--- src/rtl/pen_lift_sequencer.sv ---
// Pen-lift command sequencer: accepts one servo position command at a time and
// holds off completion for a programmable number of clk_en ticks while the horn settles.
//
// state  | meaning
// IDLE   | ready for a command, pos holds the last commanded position
// SETTLE | new position driven, counting clk_en ticks down to 1
// DONE   | one-cycle completion pulse, then back to IDLE
module pen_lift_sequencer #(
  parameter int SETTLE_BITS = 16
) (
  input  logic                   clk,
  input  logic                   reset,
  input  logic                   clk_en,
  input  logic [SETTLE_BITS-1:0] settle_ticks,
  input  logic                   cmd_valid,
  input  logic                   cmd_pos,
  output logic                   cmd_ready,
  output logic                   pos,
  output logic                   busy,
  output logic                   done
);

  localparam logic SERVO_POS_UP   = 1'b0;
  localparam logic SERVO_POS_DOWN = 1'b1;

  localparam logic [1:0] ST_IDLE   = 2'd0;
  localparam logic [1:0] ST_SETTLE = 2'd1;
  localparam logic [1:0] ST_DONE   = 2'd2;

  logic [1:0]             state_q, state_d;
  logic [SETTLE_BITS-1:0] cnt_q, cnt_d;
  logic                   pos_q, pos_d;

  always_comb begin
    state_d = state_q;
    cnt_d   = cnt_q;
    pos_d   = pos_q;
    case (state_q)
      ST_IDLE: begin
        if (cmd_valid) begin
          pos_d = cmd_pos;
          // A command to the current position needs no settle time.
          if ((cmd_pos == pos_q) || (settle_ticks == '0)) begin
            state_d = ST_DONE;
          end else begin
            cnt_d   = settle_ticks;
            state_d = ST_SETTLE;
          end
        end
      end
      ST_SETTLE: begin
        if (clk_en) begin
          cnt_d = cnt_q - 1'b1;
          if (cnt_q == {{(SETTLE_BITS-1){1'b0}}, 1'b1}) begin
            state_d = ST_DONE;
          end
        end
      end
      ST_DONE: begin
        state_d = ST_IDLE;
      end
      default: begin
        state_d = ST_IDLE;
      end
    endcase
  end

  always_ff @(posedge clk or negedge reset) begin
    if (!reset) begin
      state_q <= ST_IDLE;
      cnt_q   <= '0;
      pos_q   <= SERVO_POS_UP;
    end else begin
      state_q <= state_d;
      cnt_q   <= cnt_d;
      pos_q   <= pos_d;
    end
  end

  assign cmd_ready = (state_q == ST_IDLE);
  assign busy      = (state_q == ST_SETTLE) || (state_q == ST_DONE);
  assign done      = (state_q == ST_DONE);
  assign pos       = pos_q;

  logic unused_down;
  assign unused_down = SERVO_POS_DOWN;

endmodule

--- config.mk ---
export PLATFORM = ihp-sg13g2
export DESIGN_NAME = pen_lift_sequencer
export DESIGN_NICKNAME = d
export VERILOG_FILES = /design/src/rtl/pen_lift_sequencer.sv
export SDC_FILE = /design/constraint.sdc
export NUM_CORES = 1
export LEC_CHECK = 0
export ABC_AREA = 1
export BUFFER_PORTS_ARGS = -buffer_cell sg13g2_buf_4
export CAP_MARGIN = 30
export CORE_UTILIZATION = 51
export DETAILED_ROUTE_END_ITERATION = 8
export PLACE_DENSITY = 0.77
export SLEW_MARGIN = 10
export SYNTH_ARGS = -nofsm -noshare
export SYNTH_HDL_FRONTEND = slang
export SYNTH_SLANG_ARGS = --single-unit
export TNS_END_PERCENT = 30
--- constraint.sdc ---
create_clock -name clk -period 0.93 [get_ports clk]
set_input_delay 0.093 -clock clk [delete_from_list [all_inputs] [get_ports clk]]
set_output_delay 0.093 -clock clk [all_outputs]
set_load 0.05 [all_outputs]
==> impl_metrics.csv, run 1 <==
group,metric,value,unit
routing,firstDrtPassIters,4,
routing,drc,0,
synthesis,synthCells,188,
timing,worst_pin_slew,0.244,ns
critical_path,startpoint_type,"flop",
critical_path,crit_path_start,"state_q[0]",
status,run_status,"complete, but fails checks",
floorplanning,n_tap_cell,0,
finish,drive_above_1_share,29.3,%
clock_network,cts_buffers,5,
critical_path,crit_path_end_kind,"flop",
floorplanning,dieArea,10500,sq um
clock_network,cts_root_buf,"buf_2",
critical_path,cp_top_family,"buffers and inverters",
critical_path,cp_data_arrival_time,1.12,ns
finish,final_cell_mix,"54 x buf_1, 36 x nand2_1, 26 x nor2_1",
power,combPwrFrac,54.4,%
clock_network,cts_buffer_depth,2,
critical_path,crit_path_cell_trace,"inv_2 > buf_1 > buf_1 > buf_1 > buf_1 > buf_1 > buf_1 > buf_1 > buf_1 > nand2b_1 > nand3_1 > nand2_1",
routing,vias_per_cell,5.39,
min_path,hp-class,"input port to async pin",
global_route,track_usage,7.65,%
floorplanning,fp.dieH,103,um
routing,wl_per_cell,19.4,um
synthesis,synth_nets,209,
timing,slew_violations,0,
timing,clock_skew,0.0155,ns
synthesis,netlist_area,2330,sq um
clock_network,cts.clk_slew.worst_paths,0.06,ns
finish,nets,304,
timing,setup_viol,17,
timing,finalCritPeriodShare,111,%
clock_network,cts_tree,"built",
power,p_sw_share,37.0,%
power,power_switching,1.74,mW
finish,postLayoutCoreUtil,78.4,%
critical_path,worstSetupPathType,"flop to flop",
power,power_frac_seq,39.1,%
finish,fin_cells,283,
critical_path,crit_buf_inv,9,
clock_network,clk_latency,0.20,ns
timing,finalHoldViolations,0,
floorplanning,die_w,103,um
power,p_per_area,1390,nW/um^2
floorplanning,start_util,53.9,%
global_route,overflow,0,
routing,dr_total_vias,1524,
timing,max_freq,965,MHz
placed_design,place_inst,265,
synthesis,synth_cell_types,25,
critical_path,path_common_cell,"buf_1",
floorplanning,coreArea,4320,sq um
timing,rsz0062_at_grt,"yes",
floorplanning,core.rowCount,17,
placed_design,routabilityCongestion,0.497,
global_route,grt_max_degree,9,
finish,final_common_cell,"buf_1",
synthesis,synth_seq_cells,19,
clock_network,hold_buffers,0,
placed_design,hpwlAfterDp,4.34,mm
routing,ant_nets,0,
timing,period_needed,1.04,ns
critical_path,r2r_start,"state_q[0]",
power,internal_power,2.97,mW
routing,drt-initial-drc-count,78,
status,violations,"negative setup slack",
critical_path,critPathMaxFanout,3,
synthesis,syn_area_per_cell,12.4,sq um
critical_path,max_stage_delay,0.21,ns
run,maxCapViolCount,0,
floorplanning,ios,25,
timing,slew_headroom,90.3,%
timing,setup_ws,-0.106,ns
timing,tns,-0.892,ns
power,peakVddDrop,31.1,mV
finish,area_growth,45.4,%
routing,drt-total-wl,5.49,mm
clock_network,htree_levels,2,
clock_network,clock-sinks,19,
global_route,grt_pass1_vias,1511,
placed_design,post-place-ws,-0.125,ns
critical_path,cp_slowest_cell,"dfrbpq_2",
power,leakage,82.3,nW
power,power_frac_clock,6.5,%
placed_design,port_buffers,24,
synthesis,yosysSeqAreaShare,40.0,%
timing,drv_fanout,0,
global_route,grt_first_pass_wirelength,9.04,mm
critical_path,critPathRequiredTime,1.01,ns
global_route,antenna_found_initial,0,
finish,diodes,0,
synthesis,yosysWarnings,1,
[power by group through the flow]
| stage | clock network [mW] | registers [mW] | logic [mW] |
|---|---|---|---|
| 6_report | 0.306 | 1.84 | 2.56 |
| 5_1_grt | 0.351 | 1.87 | 2.83 |
| 4_1_cts | 0.313 | 1.82 | 2.50 |
| 3_5_place_dp | 0 | 1.83 | 2.25 |
| 3_3_place_gp | 0 | 1.81 | 2.18 |
| 2_1_floorplan | 0 | 1.89 | 1.34 |
[metrics by stage]
step | total power, mW | hold slack [ns] | area [sq um]
floorplan | 3.23 | 0.190 | 2380
global placement | 3.99 | 0.275 | 3120
detailed placement | 4.07 | 0.279 | 3120
CTS | 4.63 | 0.0784 | 3350
global route | 5.05 | 0.0642 | 3390
finish | 4.71 | 0.0866 | 3390
[cell usage after synthesis]
library cell   n  area share (%)
nand2_1       46              14
xnor2_1        5             3.1
buf_2          1            0.39
nor2b_1        6             2.3
inv_1         16             3.7
a21oi_1       11             4.3
buf_4          1            0.62
buf_1          2            0.62
a22oi_1        2            0.93
nor2b_2        1            0.55
dfrbpq_1      19              40
xor2_1         1            0.62
a21oi_2        1            0.62
inv_2          2            0.62
or2_1          1            0.39
nor2_1        33              10
nand2_2        2            0.93
nor2_2         5             2.3
o21ai_1       16             6.2
and2_1         1            0.39
mux2_1         1            0.78
nor3_1         1            0.39
nand2b_1       3             1.2
nand4_1        1            0.47
nand3_1       10             3.9
[final cells by class]
| type | count | area [sq um] |
|---|---|---|
| Multi-Input combinational cell | 147 | 1330 |
| Timing Repair Buffer | 92 | 936 |
| Clock buffer | 6 | 52.6 |
| Inverter | 18 | 114 |
| Clock inverter | 1 | 5.44 |
| Sequential cell | 19 | 945 |
| Fill cell | 196 | 931 |
[per-layer routing]
layer | global-route usage, % | vias up | wire [um]
Metal1 | - | 802 | -
Metal3 | 10.5 | 52 | 2170
Metal2 | 21.7 | 670 | 2970
Metal4 | 0 | 0 | 347
Metal5 | 0 | - | 0
[what timing repair did]
action	CTS	global route
pin swaps	10	12
endpoints found under the hold margin	0	0
gates resized for setup	22	11
setup endpoints to repair	19	20
setup buffers	10	1
[flip-flops by register name, indices dropped and copies added, names as in the netlist]
name	flops
cnt_q	16
pos	1
state_q	2
[worst paths after layout]
path / cells past startpoint / endpoint / slack (ns)
max: 12 / cnt_q[12] / -0.11
min: 1 / cnt_q[13] / 0.09
max reg2reg: 12 / cnt_q[12] / -0.11
min reg2reg: 2 / cnt_q[15] / 0.30
max in group asynchronous: 2 / cnt_q[7] / 0.53
min in group clk: 2 / pos / 0.10
[kinds of logic after synthesis]
group,synth area share (%)
AO/OA/AOI/OAI,12.1
XOR/XNOR,3.74
buffers and inverters,6.00
flip-flops,40.0
multiplexers,0.779
AND/OR/NAND/NOR,37.5
Note: power is estimated with default switching activity, not from simulation.
==> run 2: changes to the inputs <==
==> constraint.sdc (replaced) <==
create_clock -name clk -period 0.93 [get_ports clk]
set_input_delay 0.0465 -clock clk [delete_from_list [all_inputs] [get_ports clk]]
set_output_delay 0.0465 -clock clk [all_outputs]
set_load 0.05 [all_outputs]
==> run 2 against run 1 <==
Compared with the run above:
- the run still ends with negative setup slack unresolved
- sequential cell count is the same
- critical endpoint is now cnt_q[9]
- final cell count shrank 2.5%
- largest power group unchanged
- critical path type unchanged
- hold slack lost 0.027 ns
- clock skew shrank 0.011 ns
==> impl_metrics.csv, run 2 (same netlist as run 1, synthesis figures left out) <==
group,metric,value,unit
clock_network,cts_root_buf,"buf_2",
clock_network,cts_buffers,5,
floorplanning,n_tap_cell,0,
clock_network,cts_buffer_depth,2,
floorplanning,die_w,103,um
routing,drc,0,
timing,period_needed,1.05,ns
global_route,grt_first_pass_wirelength,8.82,mm
floorplanning,dieArea,10500,sq um
floorplanning,start_util,53.9,%
timing,finalHoldViolations,0,
finish,final_cell_mix,"48 x buf_1, 33 x nand2_1, 25 x nor2_1",
clock_network,clk_latency,0.19,ns
run,maxCapViolCount,0,
routing,drt-initial-drc-count,115,
placed_design,routabilityCongestion,0.517,
finish,nets,297,
critical_path,cp_data_arrival_time,1.12,ns
finish,diodes,0,
floorplanning,core.rowCount,17,
timing,worst_pin_slew,0.173,ns
routing,drt-total-wl,5.57,mm
global_route,track_usage,7.57,%
timing,finalCritPeriodShare,113,%
global_route,antenna_found_initial,0,
timing,setup_ws,-0.125,ns
power,leakage,85.1,nW
status,violations,"negative setup slack",
floorplanning,fp.dieH,103,um
power,finalPower,4.79,mW
critical_path,worstSetupPathType,"flop to flop",
global_route,grt_pass1_vias,1492,
finish,final_common_cell,"buf_1",
floorplanning,coreArea,4320,sq um
finish,area_growth,44.2,%
routing,dr_total_vias,1527,
routing,wl_per_cell,20.2,um
timing,slew_headroom,93.1,%
finish,multi_input_area,1360,sq um
clock_network,cts_tree,"built",
clock_network,hold_buffers,0,
status,run_status,"complete, but fails checks",
routing,vias_per_cell,5.53,
critical_path,critPathRequiredTime,1.00,ns
timing,rsz0062_at_grt,"yes",
finish,fillers,193,
critical_path,startpoint_type,"flop",
timing,setup_viol,17,
critical_path,critPathMaxFanout,5,
clock_network,clock-sinks,19,
power,peakVddDrop,30.4,mV
clock_network,htree_levels,2,
floorplanning,ios,25,
timing,max_freq,948,MHz
placed_design,hpwlAfterDp,4.44,mm
timing,drv_fanout,0,
placed_design,port_buffers,24,
timing,tns,-1.36,ns
power,p_per_area,1430,nW/um^2
global_route,overflow,0,
timing,clock_skew,0.00459,ns
routing,ant_nets,0,
finish,largest_register,"cnt_q",
finish,drive_above_1_share,32.2,%
finish,largest_reg_flops,16,
timing,slew_violations,0,
critical_path,crit_path_end_kind,"flop",
routing,firstDrtPassIters,4,
min_path,hp-class,"input port to async pin",
clock_network,cts.clk_slew.worst_paths,0.06,ns
global_route,grt_max_degree,9,
finish,register_area,943,sq um
==> run 2: cell types whose count changed in the layout (fill, tap and decap cells not counted), sizes merged <==
cell	delta
buf	-7
==> run 2: worst max-delay path, cell delays in order, from the launching register on <==
cell and delay, ns:
dfrbpq_2 0.20, nor2_2 0.07, nand2_2 0.07, nor2_2 0.12, buf_1 0.11, nand2_1 0.08, o21ai_1 0.10, nand2_1 0.10
a21oi_1 0.08
==> run 2: per-layer routing <==
layer   up-vias  wire (um)  track usage (%)
Metal5        -          0                0
Metal4        0        423                0
Metal3       61       2200             11.0
Metal2      679       2940             20.6
Metal1      787          -                -
==> run 2: stage by stage <==
step / utilization, % / area (sq um) / setup WS [ns] / hold slack (ns) / cells
after floorplan: - / 2380 / -0.136 / 0.144 / 188
final: 77.8 / 3360 / -0.125 / 0.0599 / 276
after global routing: 77.8 / 3360 / -0.215 / 0.0368 / 276
after detailed placement: 71.3 / 3080 / -0.185 / 0.260 / 258
after CTS: 76.2 / 3290 / -0.107 / 0.0543 / 273
after global placement: 71.3 / 3080 / -0.171 / 0.251 / 258
==> run 2: layout make-up <==
type,count,share of cell area [%]
Multi-Input combinational cell,147,40.5
Sequential cell,19,28.1
Timing Repair Buffer,85,26.5
Inverter,18,3.24
Clock buffer,6,1.57
Clock inverter,1,0.162
==> run 2: worst paths after layout <==
path | cells past startpoint | slack [ns] | start | to
setup reg to reg | 8 | -0.12 | cnt_q[7] | cnt_q[9]
min in group clk | 2 | 0.06 | cmd_pos | pos
hold reg to reg | 2 | 0.29 | cnt_q[15] | cnt_q[15]
hold / removal | 1 | 0.06 | reset | cnt_q[11]
setup / recovery | 8 | -0.12 | cnt_q[7] | cnt_q[9]
max in group asynchronous | 2 | 0.63 | reset | cnt_q[15]
==> run 2: report_power, final <==
| part | internal [mW] | total [mW] | switching, mW |
|---|---|---|---|
| sequential | 1.69 | 1.86 | 0.164 |
| combinational | 1.18 | 2.64 | 1.45 |
| clock | 0.122 | 0.298 | 0.176 |
==> run 2: what timing repair did <==
item / CTS / global route
gates resized for setup: 24 / 13
gates cloned: 0 / 0
setup buffers: 8 / 4
setup endpoints to repair: 19 / 19
pin swaps: 18 / 8
hold endpoints to repair: 0 / 0
==> run 3: changes to the inputs <==
--- a/config.mk
+++ b/config.mk
@@ -10,7 +10,9 @@
 export CAP_MARGIN = 30
 export CORE_UTILIZATION = 51
 export DETAILED_ROUTE_END_ITERATION = 8
+export HOLD_SLACK_MARGIN = 0.03
 export PLACE_DENSITY = 0.77
+export RECOVER_POWER = 100
 export SLEW_MARGIN = 10
 export SYNTH_ARGS = -nofsm -noshare
 export SYNTH_HDL_FRONTEND = slang
==> run 3 against run 2 <==
Compared with the run above:
- the flow still finishes with violations (negative setup slack)
- sequential power is essentially flat
- sequential cell count is the same
- sequential share of layout area grew 0.17 points
==> impl_metrics.csv, run 3 (same netlist as run 1, synthesis figures left out) <==
group,metric,value,unit
power,p_sw_share,37.5,%
floorplanning,die_w,103,um
global_route,overflow,0,
routing,wl_per_cell,20.2,um
placed_design,routabilityCongestion,0.517,
timing,setup_ws,-0.123,ns
finish,register_area,943,sq um
status,run_status,"complete, but fails checks",
routing,firstDrtPassIters,4,
power,power_switching,1.79,mW
placed_design,hpwlAfterDp,4.44,mm
power,leakage,85.3,nW
critical_path,cp_data_arrival_time,1.12,ns
power,power_frac_seq,38.9,%
critical_path,reg2reg_slack,-0.12,ns
clock_network,hold_buffers,0,
critical_path,cp_slowest_cell,"dfrbpq_2",
floorplanning,dieArea,10500,sq um
global_route,antenna_found_initial,0,
clock_network,clk_latency,0.19,ns
critical_path,critPathMaxFanout,5,
finish,nets,297,
floorplanning,coreArea,4320,sq um
clock_network,cts_root_buf,"buf_2",
finish,final_common_cell,"buf_1",
critical_path,worstSetupPathType,"flop to flop",
timing,finalHoldViolations,0,
clock_network,cts_buffers,5,
global_route,grt_pass1_vias,1492,
routing,drt-initial-drc-count,114,
min_path,hp-class,"input port to flop",
finish,fin_cells,276,
timing,setup_viol,17,
power,p_per_area,1430,nW/um^2
power,power_frac_clock,6.3,%
finish,fillers,197,
status,violations,"negative setup slack",
run,maxCapViolCount,0,
timing,rsz0062_at_grt,"yes",
timing,clock_skew,0.00463,ns
timing,max_freq,949,MHz
power,combPwrFrac,54.9,%
min_path,hold_depth,2,
power,peakVddDrop,30.0,mV
floorplanning,start_util,53.9,%
clock_network,cts_buffer_depth,2,
placed_design,place_inst,258,
finish,diodes,0,
min_path,min_to,"pos",
routing,drc,0,
finish,area_growth,43.3,%
clock_network,cts_tree,"built",
global_route,grt_first_pass_wirelength,8.82,mm
critical_path,critPathRequiredTime,1.00,ns
global_route,track_usage,7.57,%
critical_path,startpoint_type,"flop",
routing,drt-total-wl,5.57,mm
critical_path,crit_path_end_kind,"flop",
timing,worst_pin_slew,0.226,ns
timing,finalCritPeriodShare,113,%
timing,drv_fanout,0,
floorplanning,core.rowCount,17,
placed_design,post_dp_cell_area,3080,sq um
routing,vias_per_cell,5.55,
placed_design,port_buffers,24,
min_path,hold_start,"cmd_pos",
clock_network,cts.clk_slew.worst_paths,0.06,ns
critical_path,ff2ff_path_depth,8,
routing,dr_total_vias,1532,
finish,drive_above_1_share,30.8,%
timing,tns,-1.34,ns
critical_path,rr_endpoint,"cnt_q[9]",
critical_path,crit_path_cell_trace,"nor2_2 > nand2_2 > nor2_2 > buf_1 > nand2_1 > o21ai_1 > nand2_1 > a21oi_1",
timing,slew_headroom,91.0,%
critical_path,max_stage_delay,0.20,ns
critical_path,r2r_start,"cnt_q[7]",
global_route,grt_max_degree,9,
finish,multi_input_area,1360,sq um
finish,final_cell_mix,"51 x buf_1, 33 x nand2_1, 26 x nor2_1",
finish,largest_reg_flops,16,
timing,slew_violations,0,
floorplanning,fp.dieH,103,um
floorplanning,ios,25,
floorplanning,n_tap_cell,0,
power,internal_power,2.98,mW
routing,ant_nets,0,
finish,postLayoutCoreUtil,77.3,%
timing,period_needed,1.05,ns
clock_network,htree_levels,2,
clock_network,clock-sinks,19,
finish,final_cell_area,3340,sq um
finish,largest_register,"cnt_q",
[run 3: per-layer routing]
metal | share of wire, % | GRT usage (%) | vias to the layer above | wire, um
Metal2 | 53 | 20.6 | 677 | 2940
Metal5 | 0 | 0 | - | 0
Metal3 | 39 | 11.0 | 67 | 2200
Metal1 | - | - | 788 | -
Metal4 | 7.8 | 0 | 0 | 432
[run 3: cell type report]
type                       count  area share [%]
clock inverter                 1           0.163
multi-input combinational    147            40.6
clock buffer                   6            1.58
inverter                      18            3.26
timing repair buffer          85            26.1
sequential                    19            28.3
[run 3: what timing repair did]
action                                  CTS  global route
gates cloned                              0             0
gates resized for setup                  24            13
pin swaps                                18             8
endpoints found under the setup margin   19            19
setup buffers                             8             4
[run 3: through the flow]
step	total power [mW]	hold WS, ns	setup slack [ns]
2_1_floorplan	3.23	0.144	-0.136
3_3_place_gp	4.02	0.251	-0.171
3_5_place_dp	4.12	0.260	-0.185
4_1_cts	4.66	0.0543	-0.107
5_1_grt	5.10	0.0368	-0.215
6_report	4.77	0.0609	-0.123
[run 3: how the worst max path moves through the flow]
stage	from	to	slack, ns	cells past startpoint
finish	cnt_q[7]	cnt_q[9]	-0.12	8
global route	cnt_q[5]	cnt_q[9]	-0.22	8
CTS	cnt_q[5]	cnt_q[15]	-0.11	8
detailed placement	cnt_q[5]	cnt_q[15]	-0.18	8
global placement	cnt_q[3]	cnt_q[15]	-0.17	8
floorplan	state_q[0]	cnt_q[0]	-0.14	8
[run 3: worst max-delay path: cells and delay by family, from the launching register on]
kind            cells  cell delay [ns]
simple gates        5             0.44
flops               1             0.20
buf+inv             1             0.11
compound gates      2             0.18
[run 3: power groups by stage]
stage / Combinational, mW / Clock (mW) / Sequential [mW]
finish: 2.61 / 0.298 / 1.85
floorplan: 1.34 / 0 / 1.89
global route: 2.88 / 0.341 / 1.88
detailed placement: 2.29 / 0 / 1.84
CTS: 2.51 / 0.306 / 1.84
global placement: 2.20 / 0 / 1.82
